--- src/rtl/reel_scroller_if.sv ---
// reel_scroller_if: control, row-lookup, glyph ROM and result signals of the two-reel scroller
interface reel_scroller_if;
    logic       spin_start;
    logic       stop_left;
    logic       stop_right;
    logic [2:0] current_row;
    logic [2:0] glyph_sym_l;
    logic [2:0] glyph_row_l;
    logic [7:0] glyph_data_l;
    logic [2:0] glyph_sym_r;
    logic [2:0] glyph_row_r;
    logic [7:0] glyph_data_r;
    logic [7:0] pixels_left;
    logic [7:0] pixels_right;
    logic       busy;
    logic       result_valid;
    logic [2:0] sym_left;
    logic [2:0] sym_right;
    logic       jackpot;
    modport master (
        output spin_start, stop_left, stop_right, current_row, glyph_data_l, glyph_data_r,
        input  glyph_sym_l, glyph_row_l, glyph_sym_r, glyph_row_r, pixels_left, pixels_right,
               busy, result_valid, sym_left, sym_right, jackpot
    );
    modport slave (
        input  spin_start, stop_left, stop_right, current_row, glyph_data_l, glyph_data_r,
        output glyph_sym_l, glyph_row_l, glyph_sym_r, glyph_row_r, pixels_left, pixels_right,
               busy, result_valid, sym_left, sym_right, jackpot
    );
endinterface

--- src/rtl/reel_scroller.sv ---
// reel_scroller: two scrolling slot reels feeding glyph rows to an 8x8 dual-matrix scan driver
module reel_scroller #(
    parameter int STEP_TICKS_L = 1500000,
    parameter int STEP_TICKS_R = 1200000
) (
    input logic clk,
    input logic rst,
    reel_scroller_if.slave bus
);
    typedef enum logic [1:0] {IDLE, SPIN, STOPPING} state_t;
    logic [1:0][2:0] sym_a, sym_na, gsym, grow;
    logic [1:0] idle, idle_nx, stop;
    logic start, settle, rv, jp;
    assign stop = {bus.stop_right, bus.stop_left};
    assign start = bus.spin_start && (&idle);
    assign settle = (&idle_nx) && !(&idle);
    genvar g;
    for (g = 0; g < 2; g++) begin : g_reel
        localparam int TICKS = g ? STEP_TICKS_R : STEP_TICKS_L;
        localparam int CW = $clog2(TICKS);
        state_t st, st_nx;
        logic [CW-1:0] cnt;
        logic [2:0] sym, off, sym_nx, off_nx;
        logic [3:0] idx;
        logic tick;
        assign tick = st != IDLE && cnt == CW'(TICKS - 1);
        always_comb begin
            off_nx = tick ? off + 3'd1 : off;
            sym_nx = tick && off == 3'd7 ? sym + 3'd1 : sym;
            st_nx = st == IDLE ? (start ? SPIN : IDLE) :
                    st == SPIN ? (stop[g] ? STOPPING : SPIN) :
                    (tick && off == 3'd7 ? IDLE : STOPPING);
        end
        always_ff @(posedge clk) begin
            if (rst) begin
                st <= IDLE;
                cnt <= '0;
                sym <= '0;
                off <= '0;
            end else begin
                st <= st_nx;
                cnt <= st == IDLE || tick ? '0 : cnt + CW'(1);
                sym <= sym_nx;
                off <= off_nx;
            end
        end
        // rows past the bottom of the current symbol come from the next one down the strip
        assign idx = {1'b0, off} + {1'b0, bus.current_row};
        assign gsym[g] = idx[3] ? sym + 3'd1 : sym;
        assign grow[g] = idx[2:0];
        assign sym_a[g] = sym;
        assign sym_na[g] = sym_nx;
        assign idle[g] = st == IDLE;
        assign idle_nx[g] = st_nx == IDLE;
    end
    always_ff @(posedge clk) begin
        if (rst) begin
            rv <= 1'b0;
            jp <= 1'b0;
        end else begin
            rv <= settle;
            jp <= start ? 1'b0 : settle ? sym_na[0] == sym_na[1] : jp;
        end
    end
    assign bus.glyph_sym_l = gsym[0];
    assign bus.glyph_row_l = grow[0];
    assign bus.glyph_sym_r = gsym[1];
    assign bus.glyph_row_r = grow[1];
    assign bus.pixels_left = bus.glyph_data_l;
    assign bus.pixels_right = bus.glyph_data_r;
    assign bus.busy = !(&idle);
    assign bus.result_valid = rv;
    assign bus.jackpot = jp;
    assign bus.sym_left = sym_a[0];
    assign bus.sym_right = sym_a[1];
endmodule

--- src/flat_wrapper.sv ---
// flat-port wrapper written by rule: the top's interface ports become plain ports
module reel_scroller_flat 
#(
    parameter int STEP_TICKS_L = 1500000,
    parameter int STEP_TICKS_R = 1200000
)
  (clk, rst, bus_spin_start, bus_stop_left, bus_stop_right, bus_current_row, bus_glyph_data_l, bus_glyph_data_r, bus_glyph_sym_l, bus_glyph_row_l, bus_glyph_sym_r, bus_glyph_row_r, bus_pixels_left, bus_pixels_right, bus_busy, bus_result_valid, bus_sym_left, bus_sym_right, bus_jackpot);
  reel_scroller_if bus_i ();
  input logic clk;
  input logic rst;
  input wire logic [$bits(bus_i.spin_start)-1:0] bus_spin_start;
  input wire logic [$bits(bus_i.stop_left)-1:0] bus_stop_left;
  input wire logic [$bits(bus_i.stop_right)-1:0] bus_stop_right;
  input wire logic [$bits(bus_i.current_row)-1:0] bus_current_row;
  input wire logic [$bits(bus_i.glyph_data_l)-1:0] bus_glyph_data_l;
  input wire logic [$bits(bus_i.glyph_data_r)-1:0] bus_glyph_data_r;
  output wire logic [$bits(bus_i.glyph_sym_l)-1:0] bus_glyph_sym_l;
  output wire logic [$bits(bus_i.glyph_row_l)-1:0] bus_glyph_row_l;
  output wire logic [$bits(bus_i.glyph_sym_r)-1:0] bus_glyph_sym_r;
  output wire logic [$bits(bus_i.glyph_row_r)-1:0] bus_glyph_row_r;
  output wire logic [$bits(bus_i.pixels_left)-1:0] bus_pixels_left;
  output wire logic [$bits(bus_i.pixels_right)-1:0] bus_pixels_right;
  output wire logic [$bits(bus_i.busy)-1:0] bus_busy;
  output wire logic [$bits(bus_i.result_valid)-1:0] bus_result_valid;
  output wire logic [$bits(bus_i.sym_left)-1:0] bus_sym_left;
  output wire logic [$bits(bus_i.sym_right)-1:0] bus_sym_right;
  output wire logic [$bits(bus_i.jackpot)-1:0] bus_jackpot;
  assign bus_i.spin_start = bus_spin_start;
  assign bus_i.stop_left = bus_stop_left;
  assign bus_i.stop_right = bus_stop_right;
  assign bus_i.current_row = bus_current_row;
  assign bus_i.glyph_data_l = bus_glyph_data_l;
  assign bus_i.glyph_data_r = bus_glyph_data_r;
  assign bus_glyph_sym_l = bus_i.glyph_sym_l;
  assign bus_glyph_row_l = bus_i.glyph_row_l;
  assign bus_glyph_sym_r = bus_i.glyph_sym_r;
  assign bus_glyph_row_r = bus_i.glyph_row_r;
  assign bus_pixels_left = bus_i.pixels_left;
  assign bus_pixels_right = bus_i.pixels_right;
  assign bus_busy = bus_i.busy;
  assign bus_result_valid = bus_i.result_valid;
  assign bus_sym_left = bus_i.sym_left;
  assign bus_sym_right = bus_i.sym_right;
  assign bus_jackpot = bus_i.jackpot;
  reel_scroller #(.STEP_TICKS_L(STEP_TICKS_L), .STEP_TICKS_R(STEP_TICKS_R)) u_core (.clk(clk), .rst(rst), .bus(bus_i));
endmodule
--- config.mk ---
export PLATFORM = ihp-sg13g2
export DESIGN_NAME = reel_scroller_flat
export DESIGN_NICKNAME = d
export VERILOG_FILES = /design/src/rtl/reel_scroller_if.sv /design/src/rtl/reel_scroller.sv /design/src/flat_wrapper.sv
export SDC_FILE = /design/constraint.sdc
export NUM_CORES = 1
export LEC_CHECK = 0
export BUFFER_PORTS_ARGS = -buffer_cell sg13g2_buf_2
export CORE_ASPECT_RATIO = 0.8
export CORE_MARGIN = 25
export CORE_UTILIZATION = 40
export CTS_BUF_LIST = sg13g2_buf_4 sg13g2_buf_8 sg13g2_buf_16
export CTS_CLUSTER_SIZE = 4
export DETAILED_ROUTE_END_ITERATION = 10
export PLACE_DENSITY_LB_ADDON = 0.25
export RECOVER_POWER = 50
export SLEW_MARGIN = 10
export SYNTH_ARGS = -nofsm -noshare
export SYNTH_HDL_FRONTEND = slang
export SYNTH_SLANG_ARGS = --single-unit
--- constraint.sdc ---
create_clock -name clk -period 2.18 [get_ports clk]
set_input_delay 0.436 -clock clk [delete_from_list [all_inputs] [get_ports clk]]
set_output_delay 0.436 -clock clk [all_outputs]
set_load 0.005 [all_outputs]
==> impl_metrics.csv, run 1 <==
group,metric,value,unit
timing,drv_fanout,1,
placement,dp_cells,442,
worst_setup_path,path_common_cell,"nand2_1",
final_layout,seqCellArea,2940,um2
logic_synthesis,ys_ff_latch,60,
logic_synthesis,synthFlopType,"dfrbpq_1",
clocking,numClockSinks,60,
timing,hold_viol_final,0,
grt,overflow,0,
final_layout,antenna_cells,0,
logic_synthesis,yosys-top-cells-count,"nor2_1, dfrbpq_1, nand2_1, xnor2_1, xor2_1",
logic_synthesis,yosysTopAreaCellShare,48.9,%
clocking,cts_setup_buffers,0,
power_and_ir_drop,total_power,3.13,mW
clocking,cts-root-buf,"buf_4",
clocking,cts_tree,"built",
grt,grt_usage,4.59,%
floorplan,die_w,187,um
placement,port_buffers,28,
timing,fin_hold_ws,0.130,ns
logic_synthesis,ys_top_cells_by_area,"dfrbpq_1, xnor2_1, xor2_1, nor2_1, nand2_1",
power_and_ir_drop,p_clk_share,48.9,%
timing,worst_slew_pin_slew,0.375,ns
route,drc,0,
floorplan,core,14400,um2
placement,dp_hpwl,7480,um
floorplan,dieHeight,160,um
worst_setup_path,critPathKind,"reg -> out",
timing,relSlewSlack,85.0,%
timing,setup_tns,0,ns
logic_synthesis,yosysTopAreaCell,"dfrbpq_1",
worst_hold_path,worstHoldPathType,"in -> reg",
power_and_ir_drop,power_density,427,nW/um2
floorplan,tap-cell-count,0,
status,violations,"fanout limit",
worst_setup_path,endpoint_kind,"output port",
worst_setup_path,crit_path_max_incr_delay,0.29,ns
logic_synthesis,syn_avg_cell_area,16.3,um2
clocking,insertion_delay,0.46,ns
timing,rsz0062_at_grt,"false",
clocking,path_clk_slew,0.03,ns
power_and_ir_drop,p_int,2.66,mW
worst_setup_path,cp.required,1.74,ns
route,wl_per_cell,20.8,um
power_and_ir_drop,p_comb_share,2.7,%
logic_synthesis,yosysMostFrequentCell,"nor2_1",
power_and_ir_drop,switching_share,15.0,%
route,drtIter0Drc,214,
placement,finalWeightedCongestion,0.503,
logic_synthesis,synth_cell_type_count,28,
worst_setup_path,r2r_slack,0.31,ns
route,dr.pass1.iters,4,
clocking,postCtsHoldBufs,0,
worst_setup_path,slowest_stage,"dfrbpq_1",
final_layout,nFillCells,821,
floorplan,fp.dieArea,29900,um2
floorplan,num_io_pins,61,
final_layout,finalNetCount,485,
worst_setup_path,cp_max_fo,7,
timing,setup_viol,0,
route,vias,2533,
power_and_ir_drop,p_switching,0.468,mW
power_and_ir_drop,p_leak,480,nW
final_layout,area_delta_synth_final,22.0,%
grt,grt_pass1_vias,2634,
timing,slew_violations,0,
timing,fmax,504,MHz
final_layout,final-instance-count-excl-fill,463,
logic_synthesis,syn-cell-area,6010,um2
status,status,"finished, violations left",
route,vias_per_cell,5.47,
floorplan,start_util,41.6,%
floorplan,std_cell_rows,28,
grt,antenna_found_initial,0,
worst_setup_path,crit_chain,"nand2_1 -> o21ai_1 -> a21oi_1 -> nor2_1 -> nand2_1 -> xnor2_1 -> buf_2",
grt,grt_max_degree,17,
worst_setup_path,critPathArrivalTime,1.55,ns
final_layout,multi_input_comb_area,2830,um2
timing,period_share,91.1,%
logic_synthesis,postSynthCellCount,368,
logic_synthesis,seq_area_frac_synth,48.9,%
route,ant_nets,0,
power_and_ir_drop,max-vdd-ir-drop,7.66,mV
route,drt-total-wl,9610,um
clocking,ctsResizeCount,0,
logic_synthesis,ys_warn_count,1,
flow_run,cap_violations,0,
grt,grt_first_pass_wirelength,15500,um
worst_setup_path,cp-start-kind,"flop",
power_and_ir_drop,sequentialPowerShare,48.4,%
timing,post-route-min-period,1.99,ns
timing,final.setup_skew,0.00842,ns
clocking,numCtsBuffers,17,
final_layout,drive_gt1_share,7.78,%
clocking,cts_buffer_depth,2,
clocking,htree_num_levels,4,
sequential cells by signal, summed over array words and instances (netlist names):
name	flops
u_core.bus.sym_left	3
u_core.g_reel.st	4
u_core.g_reel.cnt	42
u_core.bus.jackpot	1
u_core.g_reel.off	6
u_core.bus.sym_right	3
u_core.bus.result_valid	1
cell type report:
cell class              instances  share of cell area [%]
multi-input cells             273                    38.5
clock inverters                 4                   0.297
inverters                      10                   0.743
tie cells                      60                    5.94
flip-flops and latches         60                    40.1
repair buffers                 39                    4.28
clock buffers                  17                    10.1
path summary, 6_finish.rpt:
kind	start	endpoint	cells after the start
worst max register to register	u_core.g_reel[1].cnt[1]	u_core.bus.jackpot	7
worst max-delay path	u_core.g_reel[1].off[0]	bus_glyph_sym_r[1]	7
worst min register to register	u_core.g_reel[0].cnt[0]	u_core.g_reel[0].cnt[0]	1
worst min-delay path	rst	u_core.g_reel[1].cnt[6]	2
power groups by stage:
stage	Combinational, mW	Clock [mW]	Sequential [mW]
2_1_floorplan	0.0594	0	1.53
3_3_place_gp	0.0855	0	1.53
3_5_place_dp	0.0856	0	1.53
4_1_cts	0.0859	1.56	1.51
5_1_grt	0.0969	1.62	1.52
6_report	0.0833	1.53	1.51
per-layer routing:
| layer | routed length, um | up-vias | track usage (%) |
|---|---|---|---|
| Metal5 | 1 | - | 0 |
| Metal4 | 116 | 2 | 0.0441 |
| Metal3 | 4870 | 45 | 8.47 |
| Metal2 | 4620 | 1094 | 9.96 |
| Metal1 | - | 1392 | - |
logic make-up (layout without fill, tap and decap cells):
group,count (synthesis),count (layout),synth area share [%]
muxes,2,2,0.604
xor gates and xnor gates,69,69,16.7
and+or+nand+nor,187,187,27.4
DFF,60,60,48.9
AOI/OAI and AO/OA,15,15,2.45
buffers and inverters,34,70,3.80
other,1,60,0.121
layout by cell type, fill, tap and decap left out, types with 3 or more instances in the layout:
cell type  instances
o21ai_1            5
buf_16            16
and4_1             6
or3_1              3
xor2_1            33
and2_1             6
nand4_1           15
xnor2_1           36
nor3_1            13
or2_1              5
nand3_1           16
dfrbpq_1          60
buf_2             17
nor2_1            65
buf_1             22
inv_1             14
nand2b_1           8
nor4_1             7
nand2_1           36
a21oi_1            8
tiehi             60
worst max-delay path: cells and delay by family (launching register included):
family	cells	cell delay (ns)
and+or+nand+nor	3	0.34
xor gates and xnor gates	1	0.11
AOI/OAI and AO/OA	2	0.26
DFF	1	0.29
buffers and inverters	1	0.09
through the flow:
step,worst slack (ns),util [%],cell area [um2]
3_3_place_gp,0.447,45.7,6600
3_5_place_dp,0.331,45.7,6600
6_report,0.194,50.8,7330
2_1_floorplan,0.629,-,6440
5_1_grt,0.0533,50.8,7330
4_1_cts,0.179,51.0,7360
Power figures use the tool's default switching activity.
==> run 2: changes to the inputs <==
==> constraint.sdc (replaced) <==
create_clock -name clk -period 2 [get_ports clk]
set_input_delay 0.4 -clock clk [delete_from_list [all_inputs] [get_ports clk]]
set_output_delay 0.4 -clock clk [all_outputs]
set_load 0.005 [all_outputs]
==> run 2 against run 1 <==
  * The flow still finishes with violations (fanout limit)
  * Sequential share of layout area is essentially flat
  * Cell count grew 0.43%
  * Via count grew 1.5%
  * Sequential power grew 9%
  * Global-route usage is essentially flat
  * Register-to-register slack lost 0.02 ns
  * Setup slack lost 0.043 ns
  * Power grew 9.4%
  * Critical path type unchanged
  * Worst hold slack gained 0.0069 ns
==> impl_metrics.csv, run 2 (synthesis results as in run 1) <==
group,metric,value,unit
clocking,postCtsHoldBufs,0,
route,ant_nets,0,
floorplan,std_cell_rows,28,
placement,finalWeightedCongestion,0.497,
floorplan,start_util,41.6,%
final_layout,final_cell_mix,"nor2_1, tiehi, dfrbpq_1, nand2_1, xnor2_1",
timing,fmax,541,MHz
final_layout,final_cell_area,7340,um2
clocking,cts_tree,"built",
grt,antenna_found_initial,0,
final_layout,finalNetCount,487,
timing,setup_tns,0,ns
clocking,cts_setup_buffers,0,
clocking,cts-root-buf,"buf_4",
clocking,numCtsBuffers,17,
timing,setup_viol,0,
floorplan,die_w,187,um
route,drc,0,
timing,period_share,92.4,%
route,vias_per_cell,5.53,
route,routed-wl-metal3,4730,um
route,drt-total-wl,9580,um
timing,drv_fanout,1,
flow_run,cap_violations,0,
final_layout,seqCellArea,2940,um2
final_layout,area_delta_synth_final,22.2,%
clocking,cts_buffer_depth,2,
timing,relSlewSlack,83.7,%
grt,grt_max_degree,17,
placement,post_dp_cell_area,6610,um2
worst_setup_path,r2r-start,"u_core.g_reel[0].cnt[8]",
timing,final.setup_skew,0.00524,ns
status,violations,"fanout limit",
worst_hold_path,worstHoldPathType,"in -> reg",
grt,grt_first_pass_wirelength,15700,um
timing,fin_hold_ws,0.137,ns
power_and_ir_drop,max-vdd-ir-drop,6.30,mV
worst_setup_path,cp-start-kind,"flop",
route,wl_per_cell,20.6,um
final_layout,nFillCells,829,
final_layout,reg.largest.list,"u_core.g_reel.cnt: 42 flops, u_core.g_reel.off: 6 flops, u_core.g_reel.st: 4 flops",
power_and_ir_drop,total_power,3.42,mW
worst_setup_path,cp_max_fo,5,
final_layout,largest_reg_flops,42,
route,dr.pass1.iters,4,
route,drtIter0Drc,153,
clocking,insertion_delay,0.45,ns
route,vias,2571,
route,metal2_length,4660,um
clocking,htree_num_levels,4,
placement,dp_cells,444,
route,wl_metal4,186,um
clocking,numClockSinks,60,
timing,finalWorstSetupSlack,0.151,ns
power_and_ir_drop,p_leak,479,nW
grt,overflow,0,
floorplan,core,14400,um2
final_layout,fin_util,50.9,%
worst_setup_path,critPathKind,"reg -> out",
floorplan,dieHeight,160,um
grt,grt_usage,4.60,%
status,status,"finished, violations left",
timing,worst_slew_pin_slew,0.410,ns
grt,grt_pass1_vias,2629,
placement,port_buffers,28,
power_and_ir_drop,power_density,466,nW/um2
placement,post-place-ws,0.328,ns
worst_setup_path,crit_path_start,"u_core.g_reel[0].off[0]",
timing,post-route-min-period,1.85,ns
worst_hold_path,min_from,"rst",
floorplan,fp.dieArea,29900,um2
floorplan,num_io_pins,61,
final_layout,multi_input_comb_area,2820,um2
final_layout,antenna_cells,0,
timing,slew_violations,0,
clocking,path_clk_slew,0.03,ns
final_layout,largest_register,"u_core.g_reel.cnt",
worst_setup_path,endpoint_kind,"output port",
timing,rsz0062_at_grt,"false",
floorplan,tap-cell-count,0,
final_layout,mostFrequentLayoutCell,"nor2_1",
timing,hold_viol_final,0,
final_layout,drive_gt1_share,7.96,%
worst_setup_path,cp.required,1.60,ns
worst_setup_path,critPathArrivalTime,1.45,ns
final_layout,final-instance-count-excl-fill,465,
placement,dp_hpwl,7250,um
[run 2: critical path, stage by stage (launching register included)]
cell	delay (ns)
dfrbpq_1	0.24
nand2_1	0.11
o21ai_1	0.16
a21oi_1	0.09
nor3_2	0.13
nand2_1	0.08
xnor2_1	0.09
buf_2	0.09
[run 2: final timing paths]
kind | depth (start not counted) | slack, ns | end
hold reg to reg | 2 | 0.31 | u_core.bus.jackpot
setup reg to reg | 7 | 0.29 | u_core.bus.jackpot
hold / removal | 2 | 0.14 | u_core.g_reel[1].st[0]
setup / recovery | 7 | 0.15 | bus_glyph_sym_l[2]
[run 2: final cells by class]
class,count,share of cell area (%)
flip-flops and latches,60,40.1
clock buffers,17,10.1
multi-input cells,273,38.4
clock inverters,4,0.297
inverters,10,0.741
tie cells,60,5.93
repair buffers,41,4.47
[run 2: report_power, final]
group | switching, mW | total [mW] | internal (mW)
registers | 0.00862 | 1.65 | 1.64
clock network | 0.456 | 1.68 | 1.23
logic | 0.0593 | 0.0907 | 0.0314
total | 0.523 | 3.42 | 2.90
[run 2: per-layer routing]
metal,global-route usage (%),share of wire (%),vias up
Metal5,0,0,-
Metal2,10.2,49,1136
Metal3,8.28,49,47
Metal4,0.0441,1.9,0
Metal1,-,-,1388
[run 2: timing repair]
action                     4_1_cts  5_1_grt
gates resized for setup          0        2
setup endpoints to repair        0        2
hold endpoints to repair         0        0
==> run 3: changes to the inputs <==
--- a/config.mk
+++ b/config.mk
@@ -8,7 +8,7 @@
 export BUFFER_PORTS_ARGS = -buffer_cell sg13g2_buf_2
 export CORE_ASPECT_RATIO = 0.8
 export CORE_MARGIN = 25
-export CORE_UTILIZATION = 40
+export CORE_UTILIZATION = 50
 export CTS_BUF_LIST = sg13g2_buf_4 sg13g2_buf_8 sg13g2_buf_16
 export CTS_CLUSTER_SIZE = 4
 export DETAILED_ROUTE_END_ITERATION = 10
==> run 3 against run 2 <==
  * The flow still finishes with violations (fanout limit)
  * Design area grew 0.30%
  * Sequential share of layout area shrank 0.094 points
  * Count of clock-buffer cells in the layout is the same
  * Global-route usage grew 0.99 points
  * Critical path depth is the same
  * Setup slack lost 0.019 ns
  * Utilization grew 13 points
==> impl_metrics.csv, run 3 (synthesis results as in run 1) <==
group,metric,value,unit
status,status,"finished, violations left",
status,violations,"fanout limit",
worst_setup_path,endpoint_kind,"output port",
route,routed-wl-metal3,4650,um
route,drtIter0Drc,116,
timing,period_share,93.4,%
flow_run,cap_violations,0,
worst_hold_path,worstHoldPathType,"in -> reg",
route,vias,2595,
grt,antenna_found_initial,0,
timing,relSlewSlack,87.0,%
worst_setup_path,r2r_cells,7,
floorplan,dieHeight,148,um
grt,grt_pass1_vias,2731,
floorplan,num_io_pins,61,
clocking,postCtsHoldBufs,0,
clocking,cts-root-buf,"buf_4",
final_layout,nFillCells,587,
final_layout,antenna_cells,0,
floorplan,fp.dieArea,25500,um2
worst_setup_path,cp.required,1.60,ns
clocking,htree_num_levels,4,
floorplan,die_w,173,um
grt,grt_max_degree,17,
timing,setup_tns,0,ns
timing,slew_violations,0,
clocking,numCtsBuffers,17,
worst_setup_path,critPathKind,"reg -> out",
placement,dp_hpwl,7550,um
timing,fmax,536,MHz
floorplan,core,11500,um2
placement,port_buffers,28,
final_layout,area_delta_synth_final,22.6,%
grt,overflow,0,
final_layout,reg.largest.list,"u_core.g_reel.cnt: 42 flops, u_core.g_reel.off: 6 flops, u_core.g_reel.st: 4 flops",
route,wl_per_cell,21.2,um
worst_hold_path,min_from,"rst",
final_layout,mostFrequentLayoutCell,"nor2_1",
timing,drv_fanout,1,
clocking,cts_setup_buffers,0,
route,drt-total-wl,9900,um
power_and_ir_drop,p_leak,298,nW
power_and_ir_drop,max-vdd-ir-drop,21.0,mV
final_layout,largest_reg_flops,42,
floorplan,tap-cell-count,0,
route,vias_per_cell,5.56,
worst_setup_path,cp-start-kind,"flop",
timing,finalWorstSetupSlack,0.133,ns
grt,grt_first_pass_wirelength,16300,um
final_layout,largest_register,"u_core.g_reel.cnt",
route,dr.pass1.iters,4,
worst_setup_path,r2r_slack,0.27,ns
worst_setup_path,cp_max_fo,6,
route,metal2_length,5080,um
floorplan,start_util,52.2,%
timing,setup_viol,0,
route,wl_metal4,175,um
final_layout,final_cell_mix,"nor2_1, tiehi, dfrbpq_1, nand2_1, xnor2_1",
final_layout,finalNetCount,489,
worst_setup_path,r2r-start,"u_core.g_reel[1].cnt[0]",
worst_setup_path,critPathArrivalTime,1.47,ns
grt,grt_usage,5.60,%
timing,rsz0062_at_grt,"false",
placement,post-place-ws,0.317,ns
floorplan,std_cell_rows,25,
final_layout,drive_gt1_share,8.78,%
timing,post-route-min-period,1.87,ns
clocking,cts_tree,"built",
clocking,ctsResizeCount,0,
worst_setup_path,r2r-end,"u_core.bus.jackpot",
timing,hold_viol_final,0,
route,drc,0,
power_and_ir_drop,power_density,464,nW/um2
clocking,cts_buffer_depth,2,
clocking,path_clk_slew,0.03,ns
worst_hold_path,hold_depth,2,
timing,worst_slew_pin_slew,0.326,ns
power_and_ir_drop,total_power,3.42,mW
clocking,numClockSinks,60,
clocking,insertion_delay,0.45,ns
route,ant_nets,0,
timing,final.setup_skew,0.00712,ns
placement,finalWeightedCongestion,0.510,
worst_hold_path,min_to,"u_core.g_reel[1].cnt[6]",
-- run 3: changes by cell type in the layout (fill, tap and decap cells not counted), sizes merged --
cell	previous run	this run
buf	58	60
-- run 3: worst max path at each step --
| stage | depth (start not counted) | start | slack (ns) | endpoint |
|---|---|---|---|---|
| 2_1_floorplan | 7 | u_core.g_reel[1].cnt[0] | 0.45 | u_core.bus.jackpot |
| 3_3_place_gp | 7 | u_core.g_reel[0].cnt[0] | 0.35 | u_core.g_reel[0].cnt[20] |
| 3_5_place_dp | 8 | bus_current_row[0] | 0.32 | bus_glyph_sym_l[2] |
| 4_1_cts | 7 | u_core.g_reel[0].off[0] | 0.06 | bus_glyph_sym_l[2] |
| 5_1_grt | 7 | u_core.g_reel[0].off[1] | 0.01 | bus_glyph_sym_l[2] |
| 6_report | 7 | u_core.g_reel[0].off[1] | 0.13 | bus_glyph_sym_l[2] |
-- run 3: worst max-delay path: stages (launching register included) --
cell      delay [ns]
dfrbpq_1        0.27
nor2_1          0.09
o21ai_1         0.16
a21oi_1         0.10
nor3_2          0.13
nand2_1         0.08
xnor2_1         0.10
buf_2           0.09
-- run 3: cell type report --
type                    instances  area, um2  share of cell area (%)
tie cells                      60        435                    5.91
inverters                      10       54.4                   0.739
flip-flops and latches         60       2940                    40.0
multi-input cells             273       2820                    38.3
clock buffers                  17        740                    10.1
clock inverters                 4       21.8                   0.296
repair buffers                 43        348                    4.73
-- run 3: per-stage QoR --
| step | std cells | utilization [%] | instance area (um2) | hold WS (ns) |
|---|---|---|---|---|
| after detailed placement | 446 | 57.5 | 6630 | 0.307 |
| after global routing | 467 | 63.9 | 7360 | 0.0751 |
| after global placement | 446 | 57.5 | 6630 | 0.295 |
| final | 467 | 63.9 | 7360 | 0.0940 |
| after CTS | 467 | 64.1 | 7390 | 0.0873 |
| after floorplan | 427 | - | 6440 | 0.281 |
-- run 3: routing by layer --
metal | part of all wire, % | vias to the layer above | track usage (%)
Metal4 | 1.8 | 0 | 0.193
Metal5 | 0 | - | 0
Metal1 | - | 1398 | -
Metal3 | 47 | 44 | 9.38
Metal2 | 51 | 1153 | 13.2
-- run 3: power by group --
part / switching (mW) / internal, mW
Combinational: 0.0623 / 0.0322
Sequential: 0.00859 / 1.64
Clock: 0.445 / 1.23
Total: 0.516 / 2.90
